`config.mk`:
```
export PLATFORM = asap7
export DESIGN_NAME = pipe_control_unit
export DESIGN_NICKNAME = d
export VERILOG_FILES = /design/src/rtl/mips_ctrl_pkg.sv /design/src/rtl/ctrl_decode.sv /design/src/rtl/pipe_control_unit.sv
export SDC_FILE = /design/constraint.sdc
export NUM_CORES = 1
export LEC_CHECK = 0
export BUFFER_PORTS_ARGS = -buffer_cell BUFx3_ASAP7_75t_R
export CORE_UTILIZATION = 50
export CORNER = TC
export CTS_CLUSTER_DIAMETER = 5
export DETAILED_ROUTE_END_ITERATION = 7
export HOLD_SLACK_MARGIN = 8.0
export PLACE_DENSITY = 0.83
export SYNTH_ARGS = -nofsm -noshare
export SYNTH_HDL_FRONTEND = slang
export SYNTH_HIERARCHICAL = 1
export SYNTH_MINIMUM_KEEP_SIZE = 0
export SYNTH_SLANG_ARGS = --single-unit
```
`constraint.sdc`:
```
# times in ps, capacitances in fF
create_clock -name clk -period 420 [get_ports clk]
set_input_delay 42 -clock clk [delete_from_list [all_inputs] [get_ports clk]]
set_output_delay 42 -clock clk [all_outputs]
set_load 1 [all_outputs]
```
`src/rtl/mips_ctrl_pkg.sv`:
```
// Shared control definitions for the MIPS-style pipeline controller: opcodes,
// ALU operation codes, FSM state, per-cycle action and the ID/EX control bundle.
package mips_ctrl_pkg;

  localparam logic [5:0] OP_NOP   = 6'h00;
  localparam logic [5:0] OP_J     = 6'h02;
  localparam logic [5:0] OP_RTYPE = 6'h03;
  localparam logic [5:0] OP_BNE   = 6'h04;
  localparam logic [5:0] OP_BEQ   = 6'h05;
  localparam logic [5:0] OP_JAL   = 6'h07;
  localparam logic [5:0] OP_ADDI  = 6'h09;
  localparam logic [5:0] OP_ANDI  = 6'h0c;
  localparam logic [5:0] OP_ORI   = 6'h0e;
  localparam logic [5:0] OP_LUI   = 6'h0f;
  localparam logic [5:0] OP_FP    = 6'h11;
  localparam logic [5:0] OP_LW    = 6'h12;
  localparam logic [5:0] OP_LBU   = 6'h22;
  localparam logic [5:0] OP_SB    = 6'h28;
  localparam logic [5:0] OP_SW    = 6'h2b;

  localparam logic [3:0] ALU_NONE  = 4'h0;
  localparam logic [3:0] ALU_FUNCT = 4'h2;
  localparam logic [3:0] ALU_OR    = 4'h3;
  localparam logic [3:0] ALU_ADD   = 4'h4;
  localparam logic [3:0] ALU_AND   = 4'h5;
  localparam logic [3:0] ALU_SUB   = 4'h7;
  localparam logic [3:0] ALU_LUI   = 4'hB;

  // Wide enough for FP_LAT up to 15.
  localparam int CNT_W = 4;

  typedef enum logic {
    ST_IDLE,
    ST_FP_BUSY
  } fsm_state_e;

  typedef enum logic [2:0] {
    ACT_FLUSH,
    ACT_HOLD,
    ACT_FP_WAIT,
    ACT_BUBBLE,
    ACT_ISSUE
  } action_e;

  typedef struct packed {
    logic       reg_dst;
    logic       reg_write;
    logic       mem_to_reg;
    logic       jump;
    logic       jmp_and_link;
    logic       mem_read;
    logic       mem_write;
    logic       branch_eq;
    logic       branch_ne;
    logic       alu_src;
    logic       float_op;
    logic       is_signed;
    logic [3:0] alu_op;
  } ctrl_t;

  localparam ctrl_t CTRL_BUBBLE = '0;

endpackage

```
`src/rtl/ctrl_decode.sv`:
```
// Purely combinational opcode decoder; produces the full control bundle and a
// legality flag so any datapath (pipelined or single-cycle) can reuse it.
module ctrl_decode
  import mips_ctrl_pkg::*;
(
  input  logic [5:0] opcode_i,
  output ctrl_t      ctrl_o,
  output logic       legal_o
);

  always_comb begin
    // NOTE: every output gets a default before the case, so no path can leave one unassigned and infer a latch.
    ctrl_o  = CTRL_BUBBLE;
    legal_o = 1'b1;
    case (opcode_i)
      OP_NOP: ;
      OP_LW, OP_LBU: begin
        ctrl_o.reg_write  = 1'b1;
        ctrl_o.mem_to_reg = 1'b1;
        ctrl_o.mem_read   = 1'b1;
        ctrl_o.alu_src    = 1'b1;
        ctrl_o.is_signed  = 1'b1;
        ctrl_o.alu_op     = ALU_ADD;
      end
      OP_LUI: begin
        ctrl_o.reg_write = 1'b1;
        ctrl_o.alu_src   = 1'b1;
        ctrl_o.alu_op    = ALU_LUI;
      end
      OP_SB, OP_SW: begin
        ctrl_o.mem_write = 1'b1;
        ctrl_o.alu_src   = 1'b1;
        ctrl_o.is_signed = 1'b1;
        ctrl_o.alu_op    = ALU_ADD;
      end
      OP_RTYPE: begin
        ctrl_o.reg_dst   = 1'b1;
        ctrl_o.reg_write = 1'b1;
        ctrl_o.alu_op    = ALU_FUNCT;
      end
      OP_ADDI, OP_ANDI, OP_ORI: begin
        ctrl_o.reg_write = 1'b1;
        ctrl_o.alu_src   = 1'b1;
        ctrl_o.alu_op    = (opcode_i == OP_ADDI) ? ALU_ADD :
                           (opcode_i == OP_ANDI) ? ALU_AND : ALU_OR;
      end
      OP_BEQ: begin
        ctrl_o.branch_eq = 1'b1;
        ctrl_o.alu_op    = ALU_SUB;
      end
      OP_BNE: begin
        ctrl_o.branch_ne = 1'b1;
        ctrl_o.alu_op    = ALU_SUB;
      end
      OP_JAL: begin
        ctrl_o.jmp_and_link = 1'b1;
        ctrl_o.alu_op       = ALU_ADD;
      end
      OP_J: begin
        ctrl_o.jump   = 1'b1;
        ctrl_o.alu_op = ALU_ADD;
      end
      OP_FP: begin
        ctrl_o.reg_dst   = 1'b1;
        ctrl_o.reg_write = 1'b1;
        ctrl_o.float_op  = 1'b1;
        ctrl_o.alu_op    = ALU_FUNCT;
      end
      default: legal_o = 1'b0;
    endcase
  end

endmodule

```
`src/rtl/pipe_control_unit.sv`:
```
// ID/EX control register with load-use interlock and a multi-cycle FP stall
// FSM; one action per cycle chosen by flush > stall_in > FP_BUSY > hazard > issue.
module pipe_control_unit
  import mips_ctrl_pkg::*;
#(
  parameter int FP_LAT  = 4,
  parameter int REG_W   = 5,
  parameter int ALUOP_W = 4
) (
  input  logic               clk,
  input  logic               rst_n,
  input  logic               id_valid,
  input  logic [5:0]         opcode,
  input  logic [REG_W-1:0]   rs,
  input  logic [REG_W-1:0]   rt,
  input  logic [REG_W-1:0]   rd,
  input  logic               stall_in,
  input  logic               flush,
  output logic               ex_valid,
  output logic               ex_RegDst,
  output logic               ex_RegWrite,
  output logic               ex_MemtoReg,
  output logic               ex_Jump,
  output logic               ex_JmpandLink,
  output logic               ex_MemRead,
  output logic               ex_MemWrite,
  output logic               ex_BranchEqual,
  output logic               ex_BranchnotEqual,
  output logic               ex_ALUSrc,
  output logic               ex_floatop,
  output logic               ex_Issigned,
  output logic [ALUOP_W-1:0] ex_ALUop,
  output logic [REG_W-1:0]   ex_rt,
  output logic [REG_W-1:0]   ex_dest,
  output logic               if_stall,
  output logic               fp_busy,
  output logic               ex_illegal
);

  ctrl_t            id_ctrl;
  logic             id_legal;
  ctrl_t            ex_ctrl_q, ex_ctrl_d;
  logic             ex_valid_q, ex_valid_d;
  logic             ex_illegal_q, ex_illegal_d;
  logic [REG_W-1:0] ex_rt_q, ex_rt_d;
  logic [REG_W-1:0] ex_dest_q, ex_dest_d;
  fsm_state_e       state_q;
  logic [CNT_W-1:0] cnt_q;
  action_e          action;
  logic             load_use;
  logic             issue_fp;

  ctrl_decode u_decode (
    .opcode_i (opcode),
    .ctrl_o   (id_ctrl),
    .legal_o  (id_legal)
  );

  assign load_use = ex_valid_q & ex_ctrl_q.mem_read & id_valid & (ex_rt_q != '0)
                  & ((ex_rt_q == rs) | (ex_rt_q == rt));
  assign issue_fp = id_valid & id_legal & id_ctrl.float_op;
  assign if_stall = ~flush & (stall_in | (state_q == ST_FP_BUSY) | load_use);
  assign fp_busy  = (state_q == ST_FP_BUSY);

  always_comb begin
    if (flush)                        action = ACT_FLUSH;
    else if (stall_in)                action = ACT_HOLD;
    else if (state_q == ST_FP_BUSY)   action = ACT_FP_WAIT;
    else if (load_use)                action = ACT_BUBBLE;
    else                              action = ACT_ISSUE;
  end

  // Default is a bubble; only HOLD and ISSUE load anything else.
  always_comb begin
    ex_ctrl_d    = CTRL_BUBBLE;
    ex_valid_d   = 1'b0;
    ex_illegal_d = 1'b0;
    ex_rt_d      = '0;
    ex_dest_d    = '0;
    case (action)
      ACT_HOLD: begin
        ex_ctrl_d    = ex_ctrl_q;
        ex_valid_d   = ex_valid_q;
        ex_illegal_d = ex_illegal_q;
        ex_rt_d      = ex_rt_q;
        ex_dest_d    = ex_dest_q;
      end
      ACT_ISSUE: begin
        ex_illegal_d = id_valid & ~id_legal;
        if (id_valid && id_legal) begin
          ex_ctrl_d  = id_ctrl;
          ex_valid_d = 1'b1;
          ex_rt_d    = rt;
          ex_dest_d  = id_ctrl.reg_dst ? rd : rt;
        end
      end
      default: ;
    endcase
  end

  always_ff @(posedge clk or negedge rst_n) begin
    if (!rst_n) begin
      ex_ctrl_q    <= CTRL_BUBBLE;
      ex_valid_q   <= 1'b0;
      ex_illegal_q <= 1'b0;
      ex_rt_q      <= '0;
      ex_dest_q    <= '0;
    end else begin
      // NOTE: non-blocking so every register samples the pre-edge values, independent of statement order.
      ex_ctrl_q    <= ex_ctrl_d;
      ex_valid_q   <= ex_valid_d;
      ex_illegal_q <= ex_illegal_d;
      ex_rt_q      <= ex_rt_d;
      ex_dest_q    <= ex_dest_d;
    end
  end

  always_ff @(posedge clk or negedge rst_n) begin
    if (!rst_n) begin
      state_q <= ST_IDLE;
      cnt_q   <= '0;
    end else begin
      case (action)
        ACT_FLUSH: begin
          state_q <= ST_IDLE;
          cnt_q   <= '0;
        end
        ACT_FP_WAIT: begin
          cnt_q <= cnt_q - CNT_W'(1);
          if (cnt_q == CNT_W'(1)) state_q <= ST_IDLE;
        end
        ACT_ISSUE: begin
          if (issue_fp && FP_LAT > 1) begin
            state_q <= ST_FP_BUSY;
            cnt_q   <= CNT_W'(FP_LAT - 1);
          end
        end
        default: ;
      endcase
    end
  end

  assign ex_valid          = ex_valid_q;
  assign ex_illegal        = ex_illegal_q;
  assign ex_rt             = ex_rt_q;
  assign ex_dest           = ex_dest_q;
  assign ex_RegDst         = ex_ctrl_q.reg_dst;
  assign ex_RegWrite       = ex_ctrl_q.reg_write;
  assign ex_MemtoReg       = ex_ctrl_q.mem_to_reg;
  assign ex_Jump           = ex_ctrl_q.jump;
  assign ex_JmpandLink     = ex_ctrl_q.jmp_and_link;
  assign ex_MemRead        = ex_ctrl_q.mem_read;
  assign ex_MemWrite       = ex_ctrl_q.mem_write;
  assign ex_BranchEqual    = ex_ctrl_q.branch_eq;
  assign ex_BranchnotEqual = ex_ctrl_q.branch_ne;
  assign ex_ALUSrc         = ex_ctrl_q.alu_src;
  assign ex_floatop        = ex_ctrl_q.float_op;
  assign ex_Issigned       = ex_ctrl_q.is_signed;
  assign ex_ALUop          = ALUOP_W'(ex_ctrl_q.alu_op);

endmodule

```
# --- After elaboration in Yosys (flattened, before gate mapping) ---
# Cells that the tools add are included.
totals:
  ff_bits: 33
  in_bits: 26
  output_inout_bits: 30
  wordCells: 106
op_classes:
  n_addsub: 1
  eq_ne: 22
  n_mux: 34
  n_bitwise: 13
  reduce_logical: 17
ops:
  columns: ["cell", "count"]
  rows:
  - ["16-bit case mux with 2 select lines", 1]
  - ["6-bit by 4-bit == test with 1-bit output (second input constant)", 4]
  - ["4-bit case mux with 5 select lines", 1]
  - ["5-bit case mux with 2 select lines", 2]
  - ["6-bit by 3-bit == test with 1-bit output (second input constant)", 3]
  - ["6-bit == test (second input constant)", 3]
  - ["16-bit 2-to-1 mux", 1]
  - ["8-bit OR reduction", 2]
  - ["1-bit 2-to-1 mux", 15]
  - ["3-bit 2-to-1 mux", 5]
  - ["5-bit 2-to-1 mux", 3]
  - ["15-bit OR reduction", 1]
  - ["6-bit by 2-bit == test with 1-bit output (second input constant)", 2]
  - ["6-bit by 5-bit == test with 1-bit output (second input constant)", 2]
  - ["4-bit case mux with 3 select lines", 1]
  - ["5-bit == test", 2]
  - ["1-bit bitwise AND", 8]
  - ["4-bit 2-to-1 mux", 2]
  - ["2-bit OR reduction", 4]
  - ["6-bit zero test", 1]
  - ["6-bit OR reduction", 1]
  - ["5-bit nonzero test", 1]
  - ["4-bit by 1-bit == test with 1-bit output (second input constant)", 1]
  - ["2-bit != test (second input constant)", 2]
  - ["15 further kinds", 19]

# --- Depth between registers and ports, before layout ---
# Gate-level depths: netlist of the first run.
depth:
  word_depth: 11
  ltp_mapped: 9
  depth_no_buf: 9

# --- Cells and area by module ---
# The synthesis of the first run kept the hierarchy.
by_module_without_submodules:
  columns: ["mod", "instances", "cells_per_inst", "area_per_inst_um2", "seq_area_each_um2"]
  rows:
  - ["pipe_control_unit", 1, 173, 25.107, 12.510]
  - ["ctrl_decode", 1, 79, 7.815, 0.000]

# --- Worst setup path after synthesis of the first run ---
# OpenSTA, ideal clock, no wires.
synth_timing:
  kind: "input port to flip-flop"
  startpoint: "in opcode[1]"
  endpoint: "reg ex_ctrl_q (netlist bit ex_floatop)"
  setup_time_ps: 21.5
  t_arrival_ps: 277.0
  t_required_ps: 398.5
  path_slack_ps: 121.5
  path_stages: 9
  path_buffers: 0
  cell_sequence: "XNOR2x1 > NAND2x2 > OA211x2 > OA33x2 > OAI21x1 > AND3x1 > OA21x2 > AND2x2 > AO32x1"
synth_via:
  elab_chain_len: 6
  word_cells_on_any_way: 21
  classes_between: "eq/ne: 14; mux: 4; reduce/logical: 3"
synth_rtl:
  columns: ["item", "line_no", "text"]
  rows:
  - ["from (decl)", "pipe_control_unit.sv:13", "input logic [5:0] opcode,"]
  - ["6-bit by 3-bit == test with 1-bit output, or another cell as far along", "ctrl_decode.sv:15", "case (opcode_i)"]
  - ["15-bit OR reduction (no source line) (*)", null, null]
  - ["1-bit 2-to-1 mux (*)", "ctrl_decode.sv:15", null]
  - ["net id_legal", "pipe_control_unit.sv:41", "logic id_legal;"]
  - ["1-bit logical AND (*)", "pipe_control_unit.sv:90", "if (id_valid && id_legal) begin"]
  - ["16-bit 2-to-1 mux (*)", "pipe_control_unit.sv:90", null]
  - ["16-bit case mux with 2 select lines (*)", "pipe_control_unit.sv:80", "case (action)"]
  - ["to (signal assigned)", "pipe_control_unit.sv:110", "ex_ctrl_q <= ex_ctrl_d;"]
  - ["to (decl)", "pipe_control_unit.sv:42", "ctrl_t ex_ctrl_q, ex_ctrl_d;"]
# The timed path passes the listed nets; every way through them passes the cells marked *.
# A chain may end at the register's enable or synchronous reset.

# --- Worst setup path after layout of the first run ---
layout_timing:
  startpoint: "reg ex_rt_q[2] (netlist: ex_rt[2])"
  endpoint: "out if_stall"
layout_via:
  elab_chain_len: 5
  word_cells_on_any_way: 8
  classes_between: "eq/ne: 2; bitwise: 5; reduce/logical: 1"
layout_rtl:
  columns: ["item", "line_no", "text"]
  rows:
  - ["from (decl)", "pipe_control_unit.sv:45", "logic [REG_W-1:0] ex_rt_q, ex_rt_d;"]
  - ["from (signal assigned)", "pipe_control_unit.sv:113", "ex_rt_q <= ex_rt_d;"]
  - ["5-bit == test or 5-bit nonzero test (tied branches)", "pipe_control_unit.sv:60, pipe_control_unit.sv:59", null]
  - ["1-bit OR or 1-bit bitwise AND (tied branches)", "pipe_control_unit.sv:60, pipe_control_unit.sv:59", null]
  - ["1-bit bitwise AND (*)", "pipe_control_unit.sv:60", "& ((ex_rt_q == rs) | (ex_rt_q == rt));"]
  - ["1-bit OR (*)", "pipe_control_unit.sv:62", "assign if_stall = ~flush & (stall_in | (state_q == ST_FP_BUSY) | load_use);"]
  - ["1-bit bitwise AND (*)", "pipe_control_unit.sv:62", null]
  - ["to (decl)", "pipe_control_unit.sv:35", "output logic if_stall,"]
# Mark *: on every way between the ends. The rest lies on a longest branch, timed or not.

==> metrics, run 1 <==
cts hold-fix bufs 7; startpoint types register; largest net degree at the start of global routing 34; core box area 63.0 um^2; Reg clk slew, reported paths 35 ps; max-cap violations 0; routed wire length 719 um; nets 365; sequential-to-total area share from yosys stat 0.380; ys async rst share 1.00; Mapped Area 32.9 um^2; Post-synth top flop DFFASRHQNx1; TritonCTS buffer count 5; Power Total 0.188 mW; M4 wire len 105 um; WP data arrival 321 ps; Worst-Skew Late Latency 52 ps; placed cell count 383; Die ar. 102 um^2; final hold vios 0; Starting Density 0.523; PostCTS Resize Cnt 0; Final Cycle Share 0.864; routed vias 2753; Reg2Reg Setup Slack 103 ps; critical-path cell list XNOR2x2, OR5x1, AO21x2, AND3x1, NOR2x1, BUFx3; Least-Margin Pin Slew 107 ps; Die Height 10.1 um; antenna-violating nets left 0; input/output buffers 55; router iterations before antenna repair 4; Non-Filler Instances 398; Rel. slew slack 0.665; cell count after synthesis 252; LEAKAGE 31.1 nW; FF-to-FF path depth 5; GPL Wtd Cong 0.580; area growth from synthesis to layout 23.7%; CP required 378 ps; FP Rows 29; clk root buf BUFx2; Die Wd 10.1 um; grt total ovfl 0; Max Buffers Root-to-Sink 2; Routed M2 length 230 um; final max-slew violation count 0; final core occ 0.646; maximum vdd drop 1.16 mV; 1st-iter DRT viols 99; clk sinks 33; global-route wire length before repair 1150 um; fin crit period 363 ps; gr usage total 0.0874; Final setup viols 0; I/O pin count 56; post-route cell area 40.7 um^2; M3 wire len 351 um; Peak Freq 2760 MHz; FF-to-FF Start ex_rt[2]$_DFFE_PN0N_; reg2reg end ex_MemWrite$_DFFE_PN0N_; pre-CTS setup slack 67.9 ps; RSZ-0062 raised after global routing no; CTS H-tree depth 2; number of diodes 0; hold_ws 7.96 ps; Yosys warnings 33; Setup Crit Path Kind reg2out; number of synthesized register bits 33; Max Fanout on Critical Path 5; post-CTS setup buffer count 0; DRC Markers 0; Crit-path slowest cell DFFASRHQNx1; dpl hpwl 537 um; CP endpoint kind output port; Cell Pwr Density 4610 nW/um^2; Routed WL per cell 1.81 um; Netlist cell types 35; Crit path largest cell delay 79 ps; dpl cell area 39.4 um^2; Final Skew 5.62 ps; Setup Total Neg Slack 0 ps; share of cells above drive strength 1 0.368; CTS tree done; status finished, final reports clean; min-delay worst type in2async; vias per cell 6.92; vias in the first global route 2497; Post-Syn Area per Cell 0.131 um^2; PnR worst setup slack 57.1 ps
==> layout make-up <==
| class | count | area [um^2] |
|---|---|---|
| fillers | 364 | 22.3 |
| multi-input cells | 156 | 16.7 |
| flip-flops and latches | 33 | 12.5 |
| repair buffers | 63 | 5.41 |
| inverters | 47 | 2.08 |
| well taps | 58 | 1.69 |
| tie cells | 33 | 1.44 |
| clock buffers | 7 | 0.773 |
| clock inverters | 1 | 0.0875 |
==> kinds of logic after synthesis <==
| logic type | count (synthesis) | synth area share |
|---|---|---|
| XOR/XNOR | 13 | 0.0638 |
| buffers and inverters | 62 | 0.111 |
| AO/OA/AOI/OAI | 73 | 0.245 |
| AND/OR/NAND/NOR | 70 | 0.199 |
| flip-flops | 33 | 0.380 |
| other | 1 | 0.00133 |
==> flip-flops by register name, indices dropped and copies added, names as in the netlist, 4 cells and up <==
| name | count |
|---|---|
| cnt_q | 4 |
| ex_ALUop | 4 |
| ex_dest | 5 |
| ex_rt | 5 |
==> report_power, final <==
| group | leakage, nW | total [mW] | switching (mW) | internal, mW |
|---|---|---|---|---|
| Clock | 1.06 | 0.0665 | 0.0334 | 0.0331 |
| Combinational | 25.3 | 0.0563 | 0.0294 | 0.0268 |
| Sequential | 4.75 | 0.0649 | 0.00499 | 0.0599 |
==> layer usage <==
layer / share of wire / up-vias / global-route usage
M7: 0 / - / 0
M6: 0 / 0 / 0
M5: 0.043 / 0 / 0.0292
M4: 0.15 / 39 / 0.0304
M3: 0.49 / 241 / 0.170
M2: 0.32 / 1444 / 0.198
M1: - / 1029 / -
==> how the worst max path moves through the flow <==
stage	from	end	slack (ps)	cells after the start
6_report	ex_rt[2]$_DFFE_PN0N_	if_stall	57	6
5_1_grt	ex_rt[2]$_DFFE_PN0N_	if_stall	47	6
4_1_cts	ex_rt[2]$_DFFE_PN0N_	if_stall	59	6
3_5_place_dp	opcode[1]	ex_dest[2]$_DFFE_PN0N_	68	8
3_3_place_gp	opcode[1]	ex_dest[1]$_DFFE_PN0N_	74	8
2_1_floorplan	opcode[1]	ex_floatop$_DFFE_PN0N_	122	9
==> critical path, delay by kind of cell, from the launching register on <==
family / cells / cell delay [ps]
AND/OR/NAND/NOR: 3 / 91
XOR/XNOR: 1 / 43
flip-flops: 1 / 79
AO/OA/AOI/OAI: 1 / 36
buffers and inverters: 1 / 18
==> placed cells by master, fill, tap and decap left out, types with 6 or more instances in the layout <==
cell type and instances:
BUFx2 12, BUFx3 56, TIEHIx1 33, DFFASRHQNx1 33, AO32x1 30, NAND2x1 10, AND2x2 18, OA21x2 6
AO21x1 21, INVx1 45, NOR2x1 7, XNOR2x2 12, AND3x1 12
==> Yosys cell counts, types with 4 or more instances <==
cell type / number / area, um^2
DFFASRHQNx1: 33 / 12.5
INVx1: 45 / 1.97
AND3x1: 12 / 1.05
BUFx2: 7 / 0.510
NOR2x1: 7 / 0.612
BUFx6f: 6 / 0.875
OA21x2: 6 / 0.612
NAND2x1: 10 / 0.875
AO21x1: 21 / 1.84
XNOR2x2: 12 / 1.92
AO32x1: 30 / 3.50
OR5x1: 4 / 0.467
OR3x1: 4 / 0.350
AND2x2: 18 / 1.57
(Power assumes the default switching activity.)
==> run 2: changes to the inputs <==
Settings changed: CORE_UTILIZATION 50 to 60, CTS_BUF_LIST set to BUFx4_ASAP7_75t_R BUFx8_ASAP7_75t_R, PLACE_DENSITY 0.83 to 0.95, SETUP_SLACK_MARGIN set to 50.0.
==> metrics, run 2 (synthesized netlist as in run 1, its figures left out) <==
I/O pin count 56 (unchanged); area growth from synthesis to layout 22.9%; dpl hpwl 529 um (-1.5%); Final Cycle Share 0.852 (-0.0116); Routed WL per cell 1.78 um (-1.4%); NetSw 0.0701 mW (+3.4%); cts hold-fix bufs 6 (-1); commonest non-fill, non-tap cells in the layout BUFx3, INVx1, DFFASRHQNx1, TIEHIx1, AO32x1; vias in the first global route 2521 (+0.96%); Worst-Skew Late Latency 56 ps (+3 ps); final max-slew violation count 0 (unchanged); LEAKAGE 30.9 nW (-0.71%); startpoint types register; most common cell after layout, fill and taps aside BUFx3; Cell Pwr Density 4500 nW/um^2 (-2.3%); switching share of power 0.385 (+0.0238); status finished, final reports clean; PostCTS Resize Cnt 0 (unchanged); min-delay worst type in2async; Non-Filler Instances 393 (-1.3%); clk sinks 33 (unchanged); Power Total 0.182 mW (-2.9%); CTS tree done; nets 364 (-0.27%); TritonCTS buffer count 5 (unchanged); vias per cell 6.92 (about the same); antenna-violating nets left 0 (unchanged); global-route wire length before repair 1120 um (-2.3%); pre-CTS setup slack 65.5 ps (-2.42 ps); placed cell count 379 (-1.0%); maximum vdd drop 1.68 mV (+45%); Reg2Reg Setup Slack 112 ps (+8 ps); Crit-path slowest cell DFFASRHQNx1; Peak Freq 2790 MHz (+1.4%); Logic pwr share 0.309 (+0.009); Final setup viols 0 (unchanged); Die ar. 88.5 um^2 (-13%); clock share of power 0.333 (-0.021); gr usage total 0.0979 (+0.0105); Starting Density 0.615 (+0.0924); Die Wd 9.41 um (-7.0%); Reg clk slew, reported paths 23 ps (-12 ps); fin crit period 358 ps (-4.88 ps); final core occ 0.755 (+0.109); DRC Markers 0 (unchanged); GPL Wtd Cong 0.557 (-3.9%); FP Rows 27 (-6.9%); share of power burned in registers 0.358 (+0.012); Rel. slew slack 0.685 (+0.0203); Final Skew 3.35 ps (-2.28 ps); internal power 0.112 mW (-6.6%); routed wire length 700 um (-2.6%); critical-path cell list XNOR2x2, OR5x1, AO21x2, AND3x1, NOR2x1, BUFx3; input/output buffers 55 (unchanged); Max Buffers Root-to-Sink 2 (unchanged); largest net degree at the start of global routing 34 (unchanged); core box area 53.5 um^2 (-15%); CP required 378 ps (about the same); number of diodes 0 (unchanged); 1st-iter DRT viols 66 (-33%); Least-Margin Pin Slew 101 ps (-6.48 ps); CTS H-tree depth 2 (unchanged); Max Fanout on Critical Path 5 (unchanged); Crit path largest cell delay 75 ps (-4 ps); RSZ-0062 raised after global routing no; Setup Total Neg Slack 0 ps (unchanged); WP data arrival 316 ps (-5 ps); router iterations before antenna repair 3 (-1); Die Height 9.41 um (-7.0%); grt total ovfl 0 (unchanged); PnR worst setup slack 62.0 ps (+4.88 ps); share of cells above drive strength 1 0.366 (-0.00187); Setup Crit Path Kind reg2out; final hold vios 0 (unchanged); max-cap violations 0 (unchanged); post-CTS setup buffer count 0 (unchanged); routed vias 2720 (-1.2%); clk root buf BUFx4; CP endpoint kind output port
## run 2: area by class of cell
class	count	area [um^2]
clock inverters	3	0.262
flip-flops and latches	33	12.5
clock buffers	5	0.510
tie cells	33	1.44
inverters	47	2.08
fillers	275	13.1
multi-input cells	156	16.7
repair buffers	62	5.34
well taps	54	1.57
## run 2: power groups by stage
stage | Sequential [mW] | Combinational (mW) | Clock (mW)
after floorplan | 0.0661 | 0.0420 | 0
after global placement | 0.0668 | 0.0536 | 0
after detailed placement | 0.0670 | 0.0544 | 0
after CTS | 0.0652 | 0.0556 | 0.0610
after global routing | 0.0656 | 0.0585 | 0.0643
final | 0.0652 | 0.0562 | 0.0607
## run 2: worst max-delay path: cells and delay by family, from the launching register on
kind,cells,cell delay [ps]
xor+xnor,1,42
buf+inv,1,18
simple gates,3,89
flops,1,75
compound gates,1,36
## run 2: metrics by stage
stage,cell area (um^2),hold slack [ps]
final,40.4,9.85
after global routing,40.4,9.45
after CTS,40.4,10.1
after detailed placement,39.2,58.5
after global placement,39.2,58.0
after floorplan,34.3,20.8
## run 2: per-layer routing
| metal | GRT usage | routed length [um] | share of wire |
|---|---|---|---|
| M2 | 0.213 | 217 | 0.31 |
| M3 | 0.197 | 354 | 0.51 |
| M4 | 0.0419 | 101 | 0.14 |
| M5 | 0.0239 | 28 | 0.040 |
| M6 | 0 | 0 | 0 |
| M7 | 0 | 0 | 0 |
## run 2: worst paths after layout
| check | to | startpoint | cells past startpoint |
|---|---|---|---|
| min reg2reg | cnt_q[2]$_DFFE_PN0P_ | cnt_q[2]$_DFFE_PN0P_ | 1 |
| max | if_stall | ex_rt[2]$_DFFE_PN0N_ | 6 |
| min in group clk | ex_illegal$_DFFE_PN0N_ | id_valid | 2 |
| min | cnt_q[3]$_DFFE_PN0P_ | rst_n | 2 |
| max in group asynchronous | ex_JmpandLink$_DFFE_PN0N_ | rst_n | 2 |
| max reg2reg | ex_RegDst$_DFFE_PN0N_ | ex_rt[2]$_DFFE_PN0N_ | 5 |
==> run 3: changes to the inputs <==
Settings changed: CORE_UTILIZATION 60 to 57, PLACE_DENSITY 0.95 to 0.92, SYNTH_HIERARCHICAL 1 to not set, SYNTH_MINIMUM_KEEP_SIZE 0 to not set.
Clock period 420 ps to 400 ps, I/O delays scaled along.
==> metrics, run 3 <==
Non-Filler Instances 374 (-4.8%); Final Cycle Share 0.860; Die ar. 89.5 um^2 (+1.1%); Setup Total Neg Slack 0 ps (unchanged); share of cells above drive strength 1 0.344 (-0.0220); Yosys warnings 1 (-97%); GR peak layer M2; Max Fanout on Critical Path 5 (unchanged); Rel. slew slack 0.697 (+0.0120); cell count after synthesis 242 (-4.0%); final max-slew violation count 0 (unchanged); clk root buf BUFx4; CP endpoint kind output port; nets 348 (-4.4%); LEAKAGE 29.5 nW (-4.7%); M3 Use GR 0.199 (+0.00144); Power Total 0.167 mW (-8.6%); final hold vios 0 (unchanged); Netlist cell types 33 (-5.7%); dpl hpwl 535 um (+1.2%); number of diodes 0 (unchanged); RSZ-0062 raised after global routing no; gr usage total 0.0971 (-0.000746); largest net degree at the start of global routing 33 (-2.9%); global-route wire length before repair 1100 um (-2.1%); Synth area leaders DFFASRHQNx1, AO32x1, XNOR2x2; startpoint types register; Synth top cells by count INVx1, DFFASRHQNx1, AO32x1; Fill cells 283 (+2.9%); maximum vdd drop 1.27 mV (-24%); Yosys top cell by area DFFASRHQNx1; FP Rows 27 (unchanged); Post-synth top flop DFFASRHQNx1; Post-Syn Area per Cell 0.131 um^2 (+0.31%); M2 Use GR 0.200 (-0.0139); Final Skew 2.57 ps (-0.779 ps); input/output buffers 55 (unchanged); routed wire length 672 um (-4.0%); area growth from synthesis to layout 22.8% (about the same); placed cell count 367 (-3.2%); Cell Pwr Density 4280 nW/um^2 (-5.0%); Worst-Skew Late Latency 54 ps (-2 ps); number of synthesized register bits 32 (-3.0%); final core occ 0.722 (-0.0334); router iterations before antenna repair 3 (unchanged); Routed WL per cell 1.80 um (+0.88%); hold_ws 9.81 ps (-0.0472 ps); PostCTS Resize Cnt 0 (unchanged); share of the synthesized area in the top cell type 0.383 (+0.00255); Die Height 9.46 um (+0.54%); GPL Wtd Cong 0.541 (-2.9%); grt M4 use 0.0301 (-0.0119); Final setup viols 0 (unchanged); DRC Markers 0 (unchanged); Die Wd 9.46 um (+0.54%); most common cell after layout, fill and taps aside BUFx3; CTS tree done; commonest non-fill, non-tap cells in the layout BUFx3, INVx1, DFFASRHQNx1, TIEHIx1, AO32x1; 1st-iter DRT viols 57 (-14%); Max Buffers Root-to-Sink 2 (unchanged); antenna-violating nets left 0 (unchanged); fin crit period 344 ps; ys async rst share 1.00 (unchanged); status finished, final reports clean; CTS H-tree depth 2 (unchanged); vias per cell 6.77 (-2.2%); min-delay worst type in2async; sequential-to-total area share from yosys stat 0.383 (+0.00255); Mapped Area 31.7 um^2 (-3.7%); Setup Crit Path Kind reg2out; vias in the first global route 2386 (-5.4%); most frequent cell after synthesis INVx1; I/O pin count 56 (unchanged); CP required 360 ps (-18 ps); core box area 53.9 um^2 (+0.74%); WP data arrival 304 ps (-12 ps); Starting Density 0.588 (-0.0269); max-cap violations 0 (unchanged); grt total ovfl 0 (unchanged); Peak Freq 2910 MHz; Reg clk slew, reported paths 19 ps (-5 ps); clk sinks 32 (-3.0%); TritonCTS buffer count 5 (unchanged); Least-Margin Pin Slew 96.9 ps (-3.83 ps); routed vias 2531 (-6.9%)
[run 3: final cells by class]
| type | instances | area [um^2] | share of cell area |
|---|---|---|---|
| Clock buffer | 5 | 0.510 | 0.0131 |
| Inverter | 43 | 1.94 | 0.0498 |
| Multi-Input combinational cell | 151 | 16.4 | 0.422 |
| Sequential cell | 32 | 12.1 | 0.311 |
| Tap cell | 54 | 1.57 | 0.0404 |
| Tie cell | 32 | 1.40 | 0.0359 |
| Timing Repair Buffer | 57 | 4.97 | 0.128 |
[run 3: worst max-delay path: stages, from the launching register on]
cell         delay, ps
DFFASRHQNx1         73
XNOR2x2             42
OR5x1               46
AO21x2              33
NAND2x1             13
OA21x2              25
BUFx3               17
[run 3: worst paths after layout]
kind | end | slack, ps | cells past startpoint | from
worst max register to register | fp_busy$_DFFE_PN0P_ | 80 | 7 | ex_rt[3]$_DFFE_PN0N_
max in group asynchronous | ex_valid$_DFFE_PN0N_ | 364 | 2 | rst_n
worst min-delay path | cnt_q[3]$_DFFE_PN0P_ | 10 | 2 | rst_n
worst min register to register | ex_illegal$_DFFE_PN0N_ | 57 | 1 | ex_illegal$_DFFE_PN0N_
min in group clk | ex_rt[2]$_DFFE_PN0N_ | 10 | 2 | rt[2]
worst max-delay path | if_stall | 56 | 6 | ex_rt[3]$_DFFE_PN0N_
[run 3: repair_timing]
item,4_1_cts,5_1_grt
hold endpoints to repair,32,0
hold buffers,1,0
setup buffers,0,1
setup endpoints to repair,0,1
[run 3: cells by family (layout without fill, tap and decap cells)]
logic type,Yosys count,count (layout),synth area share
simple gates,69,69,0.202
compound gates,66,66,0.235
buf+inv,58,105,0.0984
flops,32,32,0.383
xor+xnor,15,15,0.0759
fa+ha+maj,1,1,0.00414
other cells,1,32,0.00138
[run 3: metrics by stage]
| step | area, um^2 | worst slack (ps) |
|---|---|---|
| final | 38.9 | 55.8 |
| after global routing | 38.9 | 51.3 |
| after CTS | 38.9 | 55.0 |
| after detailed placement | 38.3 | 85.5 |
| after global placement | 38.3 | 93.8 |
| after floorplan | 33.1 | 104 |
[run 3: report_power, final]
part	switching, mW	internal (mW)
Combinational	0.0288	0.0254
Clock	0.0283	0.0227
Sequential	0.00391	0.0574
[run 3: layer usage]
layer  share of wire  wire [um]
M7                 0          0
M6                 0          0
M5             0.060         40
M4              0.12         83
M3              0.51        343
M2              0.30        204
